`src/rtl/video_scaler_if.sv`:
```
// Renderer / line-buffer bus between video_scaler (master) and the line renderer
// plus double-buffered line RAM (slave).
interface video_scaler_if #(
  parameter int LB_AW = 10
);
  logic             render_start;
  logic [8:0]       render_line;
  logic             linebuf_sel;
  logic [LB_AW-1:0] linebuf_rd_addr;
  logic [7:0]       linebuf_rd_data;

  modport master (
    output render_start, render_line, linebuf_sel, linebuf_rd_addr,
    input  linebuf_rd_data
  );

  modport slave (
    input  render_start, render_line, linebuf_sel, linebuf_rd_addr,
    output linebuf_rd_data
  );
endinterface

```
`src/rtl/video_scaler.sv`:
```
// Active window, border colour and fractional H/V scaling ahead of the VGA timing stage.
// Optional output test pattern (px ^ line) is enabled by defining VIDEO_SCALER_TESTPAT_EN.
module video_scaler #(
  parameter int H_TOTAL = 800,
  parameter int LB_AW   = 10
) (
  input  logic       clk,
  input  logic       rst_n,
  input  logic       next_frame,
  input  logic       next_line,
  input  logic       next_pixel,
  input  logic [8:0] display_line_idx,
  input  logic [7:0] hscale,
  input  logic [7:0] vscale,
  input  logic [9:0] hstart,
  input  logic [9:0] hstop,
  input  logic [8:0] vstart,
  input  logic [8:0] vstop,
  input  logic [7:0] border_color,
`ifdef VIDEO_SCALER_TESTPAT_EN
  input  logic       testpat,
`endif
  video_scaler_if.master lb,
  output logic [7:0] palette_idx
);
  localparam logic [9:0] PX_LAST = 10'(H_TOTAL - 1);

  logic [9:0]  px_q, px_d;
  logic [16:0] hacc_q, hacc_d;
  logic        hw;
  logic        hw_p1_q;
  logic [7:0]  border_q;
  logic        nl_p1_q;
  logic [16:0] vacc_q, vacc_d;
  logic        vw;
  logic        blank_pend_q, blank_pend_d;
  logic        line_blank_q, line_blank_d;
  logic        sel_q;
  logic        rs_q, rs_d;
  logic [8:0]  rline_q, rline_d;

  assign hw = (px_q >= hstart) && (px_q < hstop) && !line_blank_q;
  assign vw = (display_line_idx >= vstart) && (display_line_idx < vstop);

  // Stage 0: pixel counter and 10.7 horizontal source accumulator
  always_comb begin
    px_d   = px_q;
    hacc_d = hacc_q;
    if (next_line) begin
      px_d   = '0;
      hacc_d = '0;
    end else if (next_pixel) begin
      px_d = (px_q == PX_LAST) ? '0 : px_q + 10'd1;
      if (hw) hacc_d = hacc_q + {9'd0, hscale};
    end
  end

  // Vertical sequencing runs one cycle after next_line so display_line_idx has settled
  always_comb begin
    vacc_d       = vacc_q;
    rs_d         = 1'b0;
    rline_d      = rline_q;
    blank_pend_d = blank_pend_q;
    line_blank_d = next_line ? blank_pend_q : line_blank_q;
    if (nl_p1_q) begin
      if (vw) begin
        rs_d         = 1'b1;
        rline_d      = vacc_q[15:7];
        vacc_d       = vacc_q + {9'd0, vscale};
        blank_pend_d = 1'b0;
      end else begin
        blank_pend_d = 1'b1;
      end
    end
    if (next_frame) vacc_d = '0;
  end

  always_ff @(posedge clk or negedge rst_n) begin
    if (!rst_n) begin
      px_q         <= '0;
      hacc_q       <= '0;
      hw_p1_q      <= 1'b0;
      border_q     <= '0;
      nl_p1_q      <= 1'b0;
      vacc_q       <= '0;
      blank_pend_q <= 1'b0;
      line_blank_q <= 1'b0;
      sel_q        <= 1'b0;
      rs_q         <= 1'b0;
      rline_q      <= '0;
    end else begin
      px_q         <= px_d;
      hacc_q       <= hacc_d;
      hw_p1_q      <= hw;
      border_q     <= border_color;
      nl_p1_q      <= next_line;
      vacc_q       <= vacc_d;
      blank_pend_q <= blank_pend_d;
      line_blank_q <= line_blank_d;
      sel_q        <= sel_q ^ next_line;
      rs_q         <= rs_d;
      rline_q      <= rline_d;
    end
  end

  assign lb.linebuf_rd_addr = LB_AW'(hacc_q[16:7]);
  assign lb.render_start    = rs_q;
  assign lb.render_line     = rline_q;
  assign lb.linebuf_sel     = sel_q;

  // Stage 1: line RAM data arrives alongside the registered window flag
`ifdef VIDEO_SCALER_TESTPAT_EN
  logic [7:0] px_p1_q;

  always_ff @(posedge clk or negedge rst_n) begin
    if (!rst_n) px_p1_q <= '0;
    else        px_p1_q <= px_q[7:0];
  end

  always_comb begin
    if (!hw_p1_q)     palette_idx = border_q;
    else if (testpat) palette_idx = px_p1_q ^ display_line_idx[7:0];
    else              palette_idx = lb.linebuf_rd_data;
  end
`else
  assign palette_idx = hw_p1_q ? lb.linebuf_rd_data : border_q;
`endif
endmodule

```
`src/flat_wrapper.sv`:
```
// flat-port wrapper written by rule: the top's interface ports become plain ports
module video_scaler_flat 
#(
  parameter int H_TOTAL = 800,
  parameter int LB_AW   = 10
)
  (clk, rst_n, next_frame, next_line, next_pixel, display_line_idx, hscale, vscale, hstart, hstop, vstart, vstop, border_color, palette_idx, lb_render_start, lb_render_line, lb_linebuf_sel, lb_linebuf_rd_addr, lb_linebuf_rd_data);
  video_scaler_if #(.LB_AW(LB_AW)) lb_i ();
  input  logic clk;
  input  logic rst_n;
  input  logic next_frame;
  input  logic next_line;
  input  logic next_pixel;
  input  logic [8:0] display_line_idx;
  input  logic [7:0] hscale;
  input  logic [7:0] vscale;
  input  logic [9:0] hstart;
  input  logic [9:0] hstop;
  input  logic [8:0] vstart;
  input  logic [8:0] vstop;
  input  logic [7:0] border_color;
  output logic [7:0] palette_idx;
  output wire logic [$bits(lb_i.render_start)-1:0] lb_render_start;
  output wire logic [$bits(lb_i.render_line)-1:0] lb_render_line;
  output wire logic [$bits(lb_i.linebuf_sel)-1:0] lb_linebuf_sel;
  output wire logic [$bits(lb_i.linebuf_rd_addr)-1:0] lb_linebuf_rd_addr;
  input wire logic [$bits(lb_i.linebuf_rd_data)-1:0] lb_linebuf_rd_data;
  assign lb_render_start = lb_i.render_start;
  assign lb_render_line = lb_i.render_line;
  assign lb_linebuf_sel = lb_i.linebuf_sel;
  assign lb_linebuf_rd_addr = lb_i.linebuf_rd_addr;
  assign lb_i.linebuf_rd_data = lb_linebuf_rd_data;
  video_scaler #(.H_TOTAL(H_TOTAL), .LB_AW(LB_AW)) u_core (.clk(clk), .rst_n(rst_n), .next_frame(next_frame), .next_line(next_line), .next_pixel(next_pixel), .display_line_idx(display_line_idx), .hscale(hscale), .vscale(vscale), .hstart(hstart), .hstop(hstop), .vstart(vstart), .vstop(vstop), .border_color(border_color), .lb(lb_i), .palette_idx(palette_idx));
endmodule
```
`config.mk`:
```
export PLATFORM = asap7
export DESIGN_NAME = video_scaler_flat
export DESIGN_NICKNAME = d
export VERILOG_FILES = /design/src/rtl/video_scaler_if.sv /design/src/rtl/video_scaler.sv /design/src/flat_wrapper.sv
export SDC_FILE = /design/constraint.sdc
export NUM_CORES = 1
export LEC_CHECK = 0
export BUFFER_PORTS_ARGS = -buffer_cell BUFx2_ASAP7_75t_R
export CAP_MARGIN = 10
export CORE_ASPECT_RATIO = 1.75
export CORE_UTILIZATION = 25
export CORNER = WC
export CTS_CLUSTER_SIZE = 10
export DETAILED_ROUTE_END_ITERATION = 12
export PLACE_DENSITY_LB_ADDON = 0.15
export SETUP_SLACK_MARGIN = 15.0
export SYNTH_ARGS = -nofsm -noshare
export SYNTH_HDL_FRONTEND = slang
export SYNTH_SLANG_ARGS = --single-unit
```
`constraint.sdc`:
```
# times in ps, capacitances in fF
create_clock -name clk -period 600 [get_ports clk]
set_input_delay 120 -clock clk [delete_from_list [all_inputs] [get_ports clk]]
set_output_delay 120 -clock clk [all_outputs]
set_load 0.5 [all_outputs]
```
==> results of run 1 <==
-- cell usage in the layout, fill, tap and decap left out, types with 2 or more instances in the layout --
master,n
AOI21x1,19
BUFx6f,2
AND3x1,33
DFFASRHQNx1,66
OA211x2,14
XOR2x2,5
OR5x1,5
AO22x1,13
OAI21x1,16
NAND2x1,25
OA21x2,29
OA22x2,8
INVx3,4
OR3x1,21
AO21x1,13
OAI22x1,6
BUFx8,9
TIEHIx1,66
AO31x2,3
INVx1,67
BUFx2,133
XNOR2x2,16
AO221x1,9
AOI22x1,4
OR4x1,12
NAND3x1,2
FAx1,2
AND2x2,22
OR2x2,13
AO222x2,4
NOR2x1,11
AO211x2,2
MAJx2,13
-- sequential cells by signal, indices dropped and copies added (netlist names) --
signal                  cells
u_core.hacc_q              17
u_core.lb.linebuf_sel       1
u_core.border_q             8
u_core.lb.render_start      1
u_core.hw_p1_q              1
u_core.line_blank_q         1
u_core.lb.render_line       9
u_core.blank_pend_q         1
u_core.nl_p1_q              1
u_core.px_q                10
u_core.vacc_q              16
-- path summary, 6_finish.rpt --
kind	cells after the start	startpoint	endpoint	slack (ps)
setup / recovery	8	u_core.px_q[6]	u_core.hacc_q[10]	39
min in group asynchronous	1	rst_n	u_core.border_q[0]	76
max in group asynchronous	2	rst_n	u_core.hacc_q[7]	366
hold / removal	1	border_color[0]	u_core.border_q[0]	41
hold reg to reg	1	u_core.lb.render_line[1]	u_core.lb.render_line[1]	85
setup reg to reg	8	u_core.px_q[6]	u_core.hacc_q[10]	39
-- critical path: stages, from the launching register on --
cell and delay (ps):
DFFASRHQNx1 137, OA22x2 66, OA21x2 38, AO21x1 37
OAI21x1 19, AND3x1 78, AND3x2 79, AO21x1 36
OA211x2 38
-- power by group through the flow --
stage / clock network (mW) / registers [mW] / logic, mW
floorplan: 0 / 0.0842 / 0.0380
global placement: 0 / 0.0853 / 0.0618
detailed placement: 0 / 0.0855 / 0.0621
CTS: 0.0909 / 0.0838 / 0.0623
global route: 0.0944 / 0.0843 / 0.0656
finish: 0.0881 / 0.0837 / 0.0615
-- layout make-up --
type | count | area, µm²
fill | 1327 | 182
tap | 160 | 4.67
clock inverter | 6 | 0.510
timing repair buffer | 136 | 10.1
inverter | 68 | 2.99
clock buffer | 10 | 1.65
multi-input combinational | 327 | 37.0
tie | 66 | 2.89
sequential | 66 | 25.0
-- through the flow --
step	TNS [ps]	worst slack (ps)
after floorplan	0	19.3
after global placement	-0.681	-0.357
after detailed placement	-33.3	-5.25
after CTS	0	34.5
after global routing	0	17.5
final	0	38.9
-- cells by family after synthesis --
| logic type | Yosys count |
|---|---|
| flip-flops | 66 |
| AO/OA/AOI/OAI | 143 |
| XOR/XNOR | 21 |
| other | 1 |
| adder cells (fa/ha/maj) | 15 |
| buffers and inverters | 100 |
| AND/OR/NAND/NOR | 148 |
-- layer usage --
metal,global-route usage,wire length (µm),up-vias,part of all wire
M6,0,0,0,0
M1,-,-,2019,-
M4,0.0171,86,101,0.053
M3,0.133,887,207,0.55
M5,0.0355,130,0,0.081
M2,0.0975,503,2843,0.31
M7,0,0,-,0
==> impl_metrics.toml, run 1 <==
[pwr]
seqPwrFrac = 0.359
intPower_mw = 0.154
p_switching_mw = 0.0784
total_power_mw = 0.233
p_sw_frac = 0.336
power.share.clock = 0.378
power_density_nw_per_um2 = 2750
peakVddDrop_v = 0.00106
combPwrFrac = 0.264
p_leak_nw = 861

[cts]
clk_latency_ps = 79
cts_tree = "built"
path_clk_slew_ps = 24
cts-resized-gates = 0
root_buffer = "BUFx8"
cts_setup_buffers = 0
clkSinkCount = 66
ctsLongestPathBuffers = 2
cts_buffers = 9
htree_num_levels = 3
ctsHoldBuffers = 0

[timing]
setup_viol = 0
timing.final.crit_share = 0.935
fin_skew_ps = 4.76
hold_ws_ps = 40.6
timing.final.crit_period_ps = 561
rsz0062_at_grt = "no"
tightest_slew_ps = 225
hold_viol = 0
slew_headroom = 0.296
drv_slew = 0
fmax_mhz = 1780

[global_routing]
grt_pass1_wl_um = 2520
grt.overflow.total = 0
grt.total_usage = 0.0583
grt_max_degree = 47
grt_pass1_vias = 5296

[run]
maxCapViolations = 0

[die]
dieHeight_um = 23.7
num_io_pins = 113
die_w_um = 14.4
dieArea_um2 = 343
initial_utilization = 0.253
core_um2 = 267
rows = 80

[drt]
drcViolationCount = 0
drt_iter0_markers = 69
dr.pass1.iters = 3
antenna_left = 0
wl_per_cell_um = 1.92
drt-vias-per-instance = 6.16
drt_wl_total_um = 1610
vias = 5170

[finish]
utilization = 0.317
area_delta_synth_final_pct = 25.5
final_cells = 839
design_area_um2 = 84.8
layout-drive-gt1-share = 0.420
diodes = 0
fin_nets = 760

[placed_design]
dpl.hpwl_um = 1310
numPortBuffers = 112
placed_area_um2 = 82.6
post-place-cells = 823
place.gp.congestion = 0.547

[yosys]
yosysTopAreaCell = "DFFASRHQNx1"
synth_area_leaders = "DFFASRHQNx1 37%, OA21x2 4.4%, INVx1 4.3%"
synth_adder_area_share = 0.0313
synth-xor-area-share = 0.0499
synth_compound_area_frac = 0.265
ys_seq_area_frac = 0.370
synth_comb_area_leader = "compound AO/OA/AOI/OAI gates"
synth_top_area_frac = 0.370
yosysUniqueCellTypes = 40
synth_flop_cell = "DFFASRHQNx1"
avgSynthCellArea_um2 = 0.137
ys_warn_count = 1
ys_ff_latch = 66
yosysMostFrequentCell = "INVx1"
synthArstFlopShare = 1.00
synth_simple_gate_area_frac = 0.201
syn_inst = 494
netlist_area_um2 = 67.5
synth_commonest_cells = "67 x INVx1, 66 x DFFASRHQNx1, 33 x AND3x1, 29 x OA21x2, 26 x BUFx2"

[run_status]
status = "complete, no violations"

[worst_setup_path]
start_kind = "flip-flop"
cp_max_fo = 8
critPathKind = "reg -> reg"
cp.required_ps = 649
end_kind = "flip-flop"
crit_arrival_ps = 610

[worst_hold_path]
holdCritPathClass = "in -> reg"
Note: power is estimated with default switching activity, not from simulation.
==> run 2, diff against run 1 <==
--- a/config.mk
+++ b/config.mk
@@ -7,11 +7,14 @@
 export LEC_CHECK = 0
 export BUFFER_PORTS_ARGS = -buffer_cell BUFx2_ASAP7_75t_R
 export CAP_MARGIN = 10
+export CELL_PAD_IN_SITES_DETAIL_PLACEMENT = 0
+export CELL_PAD_IN_SITES_GLOBAL_PLACEMENT = 1
 export CORE_ASPECT_RATIO = 1.75
 export CORE_UTILIZATION = 25
 export CORNER = WC
 export CTS_CLUSTER_SIZE = 10
 export DETAILED_ROUTE_END_ITERATION = 12
+export GPL_TIMING_DRIVEN = 0
 export PLACE_DENSITY_LB_ADDON = 0.15
 export SETUP_SLACK_MARGIN = 15.0
 export SYNTH_ARGS = -nofsm -noshare
==> impl_metrics.toml, run 2 (synthesis gave the netlist of run 1 again) <==
[timing]
finalWorstSetupSlack_ps = 22.0
fin_skew_ps = 4.15
fmax_mhz = 1730
timing.final.crit_period_ps = 578
rsz0062_at_grt = "yes"
slew_headroom = 0.682
hold_viol = 0
timing.final.crit_share = 0.963
tightest_slew_ps = 102
drv_slew = 0
setup_viol = 0
finalSetupTns_ps = 0
hold_ws_ps = 29.4

[die]
dieArea_um2 = 343
initial_utilization = 0.253
core_um2 = 267
die_w_um = 14.4
rows = 80
num_io_pins = 113
dieHeight_um = 23.7

[worst_setup_path]
critPathKind = "reg -> reg"
crit_end = "u_core.hacc_q[10]"
crit_arrival_ps = 648
rr_endpoint = "u_core.hacc_q[10]"
reg2reg_from = "u_core.px_q[5]"
start_kind = "flip-flop"
end_kind = "flip-flop"
cp_max_fo = 10
cp-startpoint = "u_core.px_q[5]"
cp.required_ps = 670
reg2regPathDepth = 11
r2r_setup_slack_ps = 22

[worst_hold_path]
holdCritPathClass = "in -> async"

[drt]
wl_per_cell_um = 1.92
vias = 5333
drt_iter0_markers = 93
drt_wl_total_um = 1650
dr.pass1.iters = 4
antenna_left = 0
drcViolationCount = 0
drt-vias-per-instance = 6.19

[finish]
layout_common_cells = "147 x BUFx2, 66 x INVx1, 66 x DFFASRHQNx1, 66 x TIEHIx1, 33 x AND3x1"
num-fill-cells = 1371
diodes = 0
top_regs = "u_core.hacc_q x17, u_core.vacc_q x16, u_core.px_q x10"
layout-drive-gt1-share = 0.442
final_cells = 862
final_common_cell = "BUFx2"
fin_nets = 783
area_delta_synth_final_pct = 30.2
design_area_um2 = 87.9
largest_reg_flops = 17
top_register = "u_core.hacc_q"
multiInputGateArea_um2 = 37.1
seqCellArea_um2 = 25.0

[cts]
path_clk_slew_ps = 23
cts_buffers = 9
clk_latency_ps = 76
clkSinkCount = 66
ctsHoldBuffers = 0
ctsLongestPathBuffers = 2
cts_tree = "built"
root_buffer = "BUFx8"
htree_num_levels = 3

[placed_design]
placed_area_um2 = 83.9
place.gp.congestion = 0.542
dpl_worst_slack_ps = -51.1
numPortBuffers = 110
dpl.hpwl_um = 1350
post-place-cells = 832

[global_routing]
grt.overflow.total = 0
grt_pass1_wl_um = 2630
m4_usage = 0.0168
grt.total_usage = 0.0599
use_m2 = 0.102
gr-max-usage-layer = "M3"
grt_pass1_vias = 5454
grt_max_degree = 26
grt_util_m3 = 0.144

[run]
maxCapViolations = 0

[run_status]
status = "complete, no violations"

[pwr]
peakVddDrop_v = 0.000923
p_leak_nw = 948
power_density_nw_per_um2 = 2850
==> run 2: cell count changes in the layout (fill, tap and decap cells not counted), sizes merged <==
cell | before | now
INV | 74 | 70
BUF | 146 | 173
==> run 2: worst min-delay path by stage <==
stage                                     endpoint                      from  cells after the start  slack (ps)
after floorplan                u_core.line_blank_q       u_core.line_blank_q                      1          79
after global placement    u_core.lb.render_line[7]  u_core.lb.render_line[7]                      1          84
after detailed placement       u_core.blank_pend_q            u_core.nl_p1_q                      1          85
after CTS                         u_core.hacc_q[5]                     rst_n                      1          27
after global routing              u_core.hacc_q[5]                     rst_n                      1          24
final                             u_core.hacc_q[5]                     rst_n                      1          29
==> run 2: area by class of cell <==
type	count	share of cell area
multi-input combinational	327	0.422
sequential	66	0.285
timing repair buffer	127	0.114
tap	160	0.0531
inverter	68	0.0342
tie	66	0.0328
clock buffer	14	0.0289
buffer	32	0.0289
clock inverter	2	0.00182
==> run 2: layer usage <==
metal,wire length [µm],up-vias
M1,-,2065
M2,516,2963
M3,943,215
M4,93,90
M5,98,0
M6,0,0
M7,0,-
==> run 2: through the flow <==
stage	power [mW]	util
after floorplan	0.122	-
after global placement	0.146	0.311
after detailed placement	0.148	0.314
after CTS	0.254	0.327
after global routing	0.262	0.329
final	0.251	0.329
==> run 2: where the power goes <==
| group | internal (mW) | total (mW) | switching, mW | leakage (nW) |
|---|---|---|---|---|
| sequential | 0.0779 | 0.0835 | 0.00549 | 135 |
| clock | 0.0659 | 0.104 | 0.0385 | 51.5 |
| combinational | 0.0319 | 0.0627 | 0.0300 | 761 |
==> run 2: critical path, stage by stage (launching register included) <==
cell and delay (ps):
DFFASRHQNx1 92, BUFx6f 38, OA211x2 49, AO221x1 48, OR4x1 58, OA211x2 56
AND3x1 33, BUFx6f 34, AND3x4 45, AO21x1 32, OA211x2 52, BUFx3 28
==> run 2: what timing repair did <==
| action | 4_1_cts | 5_1_grt |
|---|---|---|
| resized for setup | 2 | 1 |
| endpoints found under the setup margin | 7 | 9 |
| pin swaps | 2 | 1 |
| cloned | 0 | 0 |
| setup buffers | 6 | 8 |
==> run 3, diff against run 2 <==
--- a/config.mk
+++ b/config.mk
@@ -5,6 +5,7 @@
 export SDC_FILE = /design/constraint.sdc
 export NUM_CORES = 1
 export LEC_CHECK = 0
+export ABC_AREA = 1
 export BUFFER_PORTS_ARGS = -buffer_cell BUFx2_ASAP7_75t_R
 export CAP_MARGIN = 10
 export CELL_PAD_IN_SITES_DETAIL_PLACEMENT = 0
@@ -16,6 +17,7 @@
 export DETAILED_ROUTE_END_ITERATION = 12
 export GPL_TIMING_DRIVEN = 0
 export PLACE_DENSITY_LB_ADDON = 0.15
+export RECOVER_POWER = 25
 export SETUP_SLACK_MARGIN = 15.0
 export SYNTH_ARGS = -nofsm -noshare
 export SYNTH_HDL_FRONTEND = slang
==> impl_metrics.toml, run 3 <==
[finish]
multiInputGateArea_um2 = 51.4
top_register = "u_core.hacc_q"
final_common_cell = "INVx1"
layout-drive-gt1-share = 0.293
top_regs = "u_core.hacc_q x17, u_core.vacc_q x16, u_core.px_q x10"
fin_nets = 979
seqCellArea_um2 = 25.0
diodes = 0
area_delta_synth_final_pct = 21.6
layout_common_cells = "130 x INVx1, 123 x BUFx2, 93 x NAND2x1"
final_cells = 1078
largest_reg_flops = 17
num-fill-cells = 1798
design_area_um2 = 105

[timing]
finalSetupTns_ps = 0
hold_ws_ps = 39.7
drv_slew = 0
hold_viol = 0
fin_skew_ps = 4.78
setup_viol = 0
rsz0062_at_grt = "no"
fmax_mhz = 1910
slew_headroom = 0.561
timing.final.crit_period_ps = 524
tightest_slew_ps = 140
timing.final.crit_share = 0.874
finalWorstSetupSlack_ps = 75.6

[pwr]
peakVddDrop_v = 0.000948
p_sw_frac = 0.368
p_switching_mw = 0.0859
power_density_nw_per_um2 = 2220
p_leak_nw = 1110
combPwrFrac = 0.295
intPower_mw = 0.146
seqPwrFrac = 0.299
power.share.clock = 0.406

[drt]
drt_wl_total_um = 1940
vias = 5953
drcViolationCount = 0
drt_iter0_markers = 55
dr.pass1.iters = 2
drt-vias-per-instance = 5.52
antenna_left = 0
wl_per_cell_um = 1.80

[worst_setup_path]
crit_arrival_ps = 574
cp.required_ps = 650
cp_max_fo = 7
critPathKind = "reg -> reg"
end_kind = "flip-flop"
start_kind = "flip-flop"

[cts]
path_clk_slew_ps = 25
clkSinkCount = 66
cts_tree = "built"
cts_buffers = 9
ctsLongestPathBuffers = 2
clk_latency_ps = 80
cts-resized-gates = 0
root_buffer = "BUFx8"
htree_num_levels = 3
ctsHoldBuffers = 0
cts_setup_buffers = 0

[global_routing]
grt.total_usage = 0.0572
grt_pass1_wl_um = 3040
grt_pass1_vias = 5992
grt.overflow.total = 0
grt_max_degree = 27

[yosys]
synth_flop_cell = "DFFASRHQNx1"
yosysMostFrequentCell = "INVx1"
yosysUniqueCellTypes = 41
synthArstFlopShare = 1.00
synth_area_leaders = "DFFASRHQNx1 29%, NAND2x1 9.4%, NOR2x1 9.0%"
ys_seq_area_frac = 0.290
syn_inst = 707
ys_warn_count = 1
ys_ff_latch = 66
yosysTopAreaCell = "DFFASRHQNx1"
netlist_area_um2 = 86.4
synth_commonest_cells = "130 x INVx1, 93 x NAND2x1, 89 x NOR2x1, 66 x DFFASRHQNx1, 44 x OAI21x1"
synth_top_area_frac = 0.290
avgSynthCellArea_um2 = 0.122

[die]
core_um2 = 340
dieArea_um2 = 427
dieHeight_um = 26.6
initial_utilization = 0.254
rows = 90
die_w_um = 16.1
num_io_pins = 113

[run]
maxCapViolations = 0

[placed_design]
place.gp.congestion = 0.535
dpl_worst_slack_ps = 31.4
post-place-cells = 1062
numPortBuffers = 107
placed_area_um2 = 103
dpl.hpwl_um = 1630

[worst_hold_path]
holdCritPathClass = "in -> async"

[run_status]
status = "complete, no violations"
[run 3: final timing paths]
kind                                            to  slack, ps  cells past startpoint         startpoint
worst max-delay path              u_core.vacc_q[8]         76                     12   u_core.vacc_q[0]
worst min-delay path              u_core.hacc_q[7]         40                      1              rst_n
worst max register to register    u_core.vacc_q[8]         76                     12   u_core.vacc_q[0]
worst min register to register   u_core.hacc_q[15]         85                      1  u_core.hacc_q[15]
max in group asynchronous        u_core.vacc_q[11]        262                      4              rst_n
min in group clk                u_core.border_q[0]         40                      1    border_color[0]
[run 3: routing by layer]
layer / wire length (µm) / global-route usage / up-vias
M3: 1020 / 0.124 / 176
M4: 131 / 0.0245 / 50
M5: 68 / 0.0199 / 0
M1: - / - / 2510
M7: 0 / 0 / -
M2: 726 / 0.109 / 3217
M6: 0 / 0 / 0
[run 3: stage by stage]
stage,power (mW),utilization
4_1_cts,0.239,0.310
6_report,0.233,0.309
2_1_floorplan,0.121,-
5_1_grt,0.245,0.309
3_3_place_gp,0.141,0.301
3_5_place_dp,0.142,0.303
[run 3: cell families after synthesis]
family / after synthesis / synth area share
simple gates: 264 / 0.296
flops: 66 / 0.290
fa+ha+maj: 4 / 0.00776
compound gates: 169 / 0.228
xor+xnor: 34 / 0.0631
buf+inv: 169 / 0.115
other cells: 1 / 0.000506
[run 3: layout make-up]
type | instances | area share
well taps | 180 | 0.0500
clock inverters | 5 | 0.00430
flip-flops and latches | 66 | 0.238
inverters | 137 | 0.0587
clock buffers | 11 | 0.0176
repair buffers | 110 | 0.0787
plain buffers | 32 | 0.0357
tie cells | 66 | 0.0275
multi-input cells | 471 | 0.490
[run 3: power by group through the flow]
stage | combinational (mW) | sequential (mW) | clock [mW]
3_3_place_gp | 0.0692 | 0.0713 | 0
4_1_cts | 0.0708 | 0.0698 | 0.0981
2_1_floorplan | 0.0499 | 0.0709 | 0
3_5_place_dp | 0.0707 | 0.0713 | 0
5_1_grt | 0.0736 | 0.0700 | 0.102
6_report | 0.0689 | 0.0697 | 0.0946
[run 3: critical path: stages, from the launching register on]
cell	delay, ps
DFFASRHQNx1	87
INVx1	22
AND2x2	41
INVx1	27
FAx1	59
INVx1	32
AOI21x1	27
OAI21x1	26
NOR2x1	31
NOR2x1	25
NOR3x1	60
NOR2x1	35
NOR2x1	20
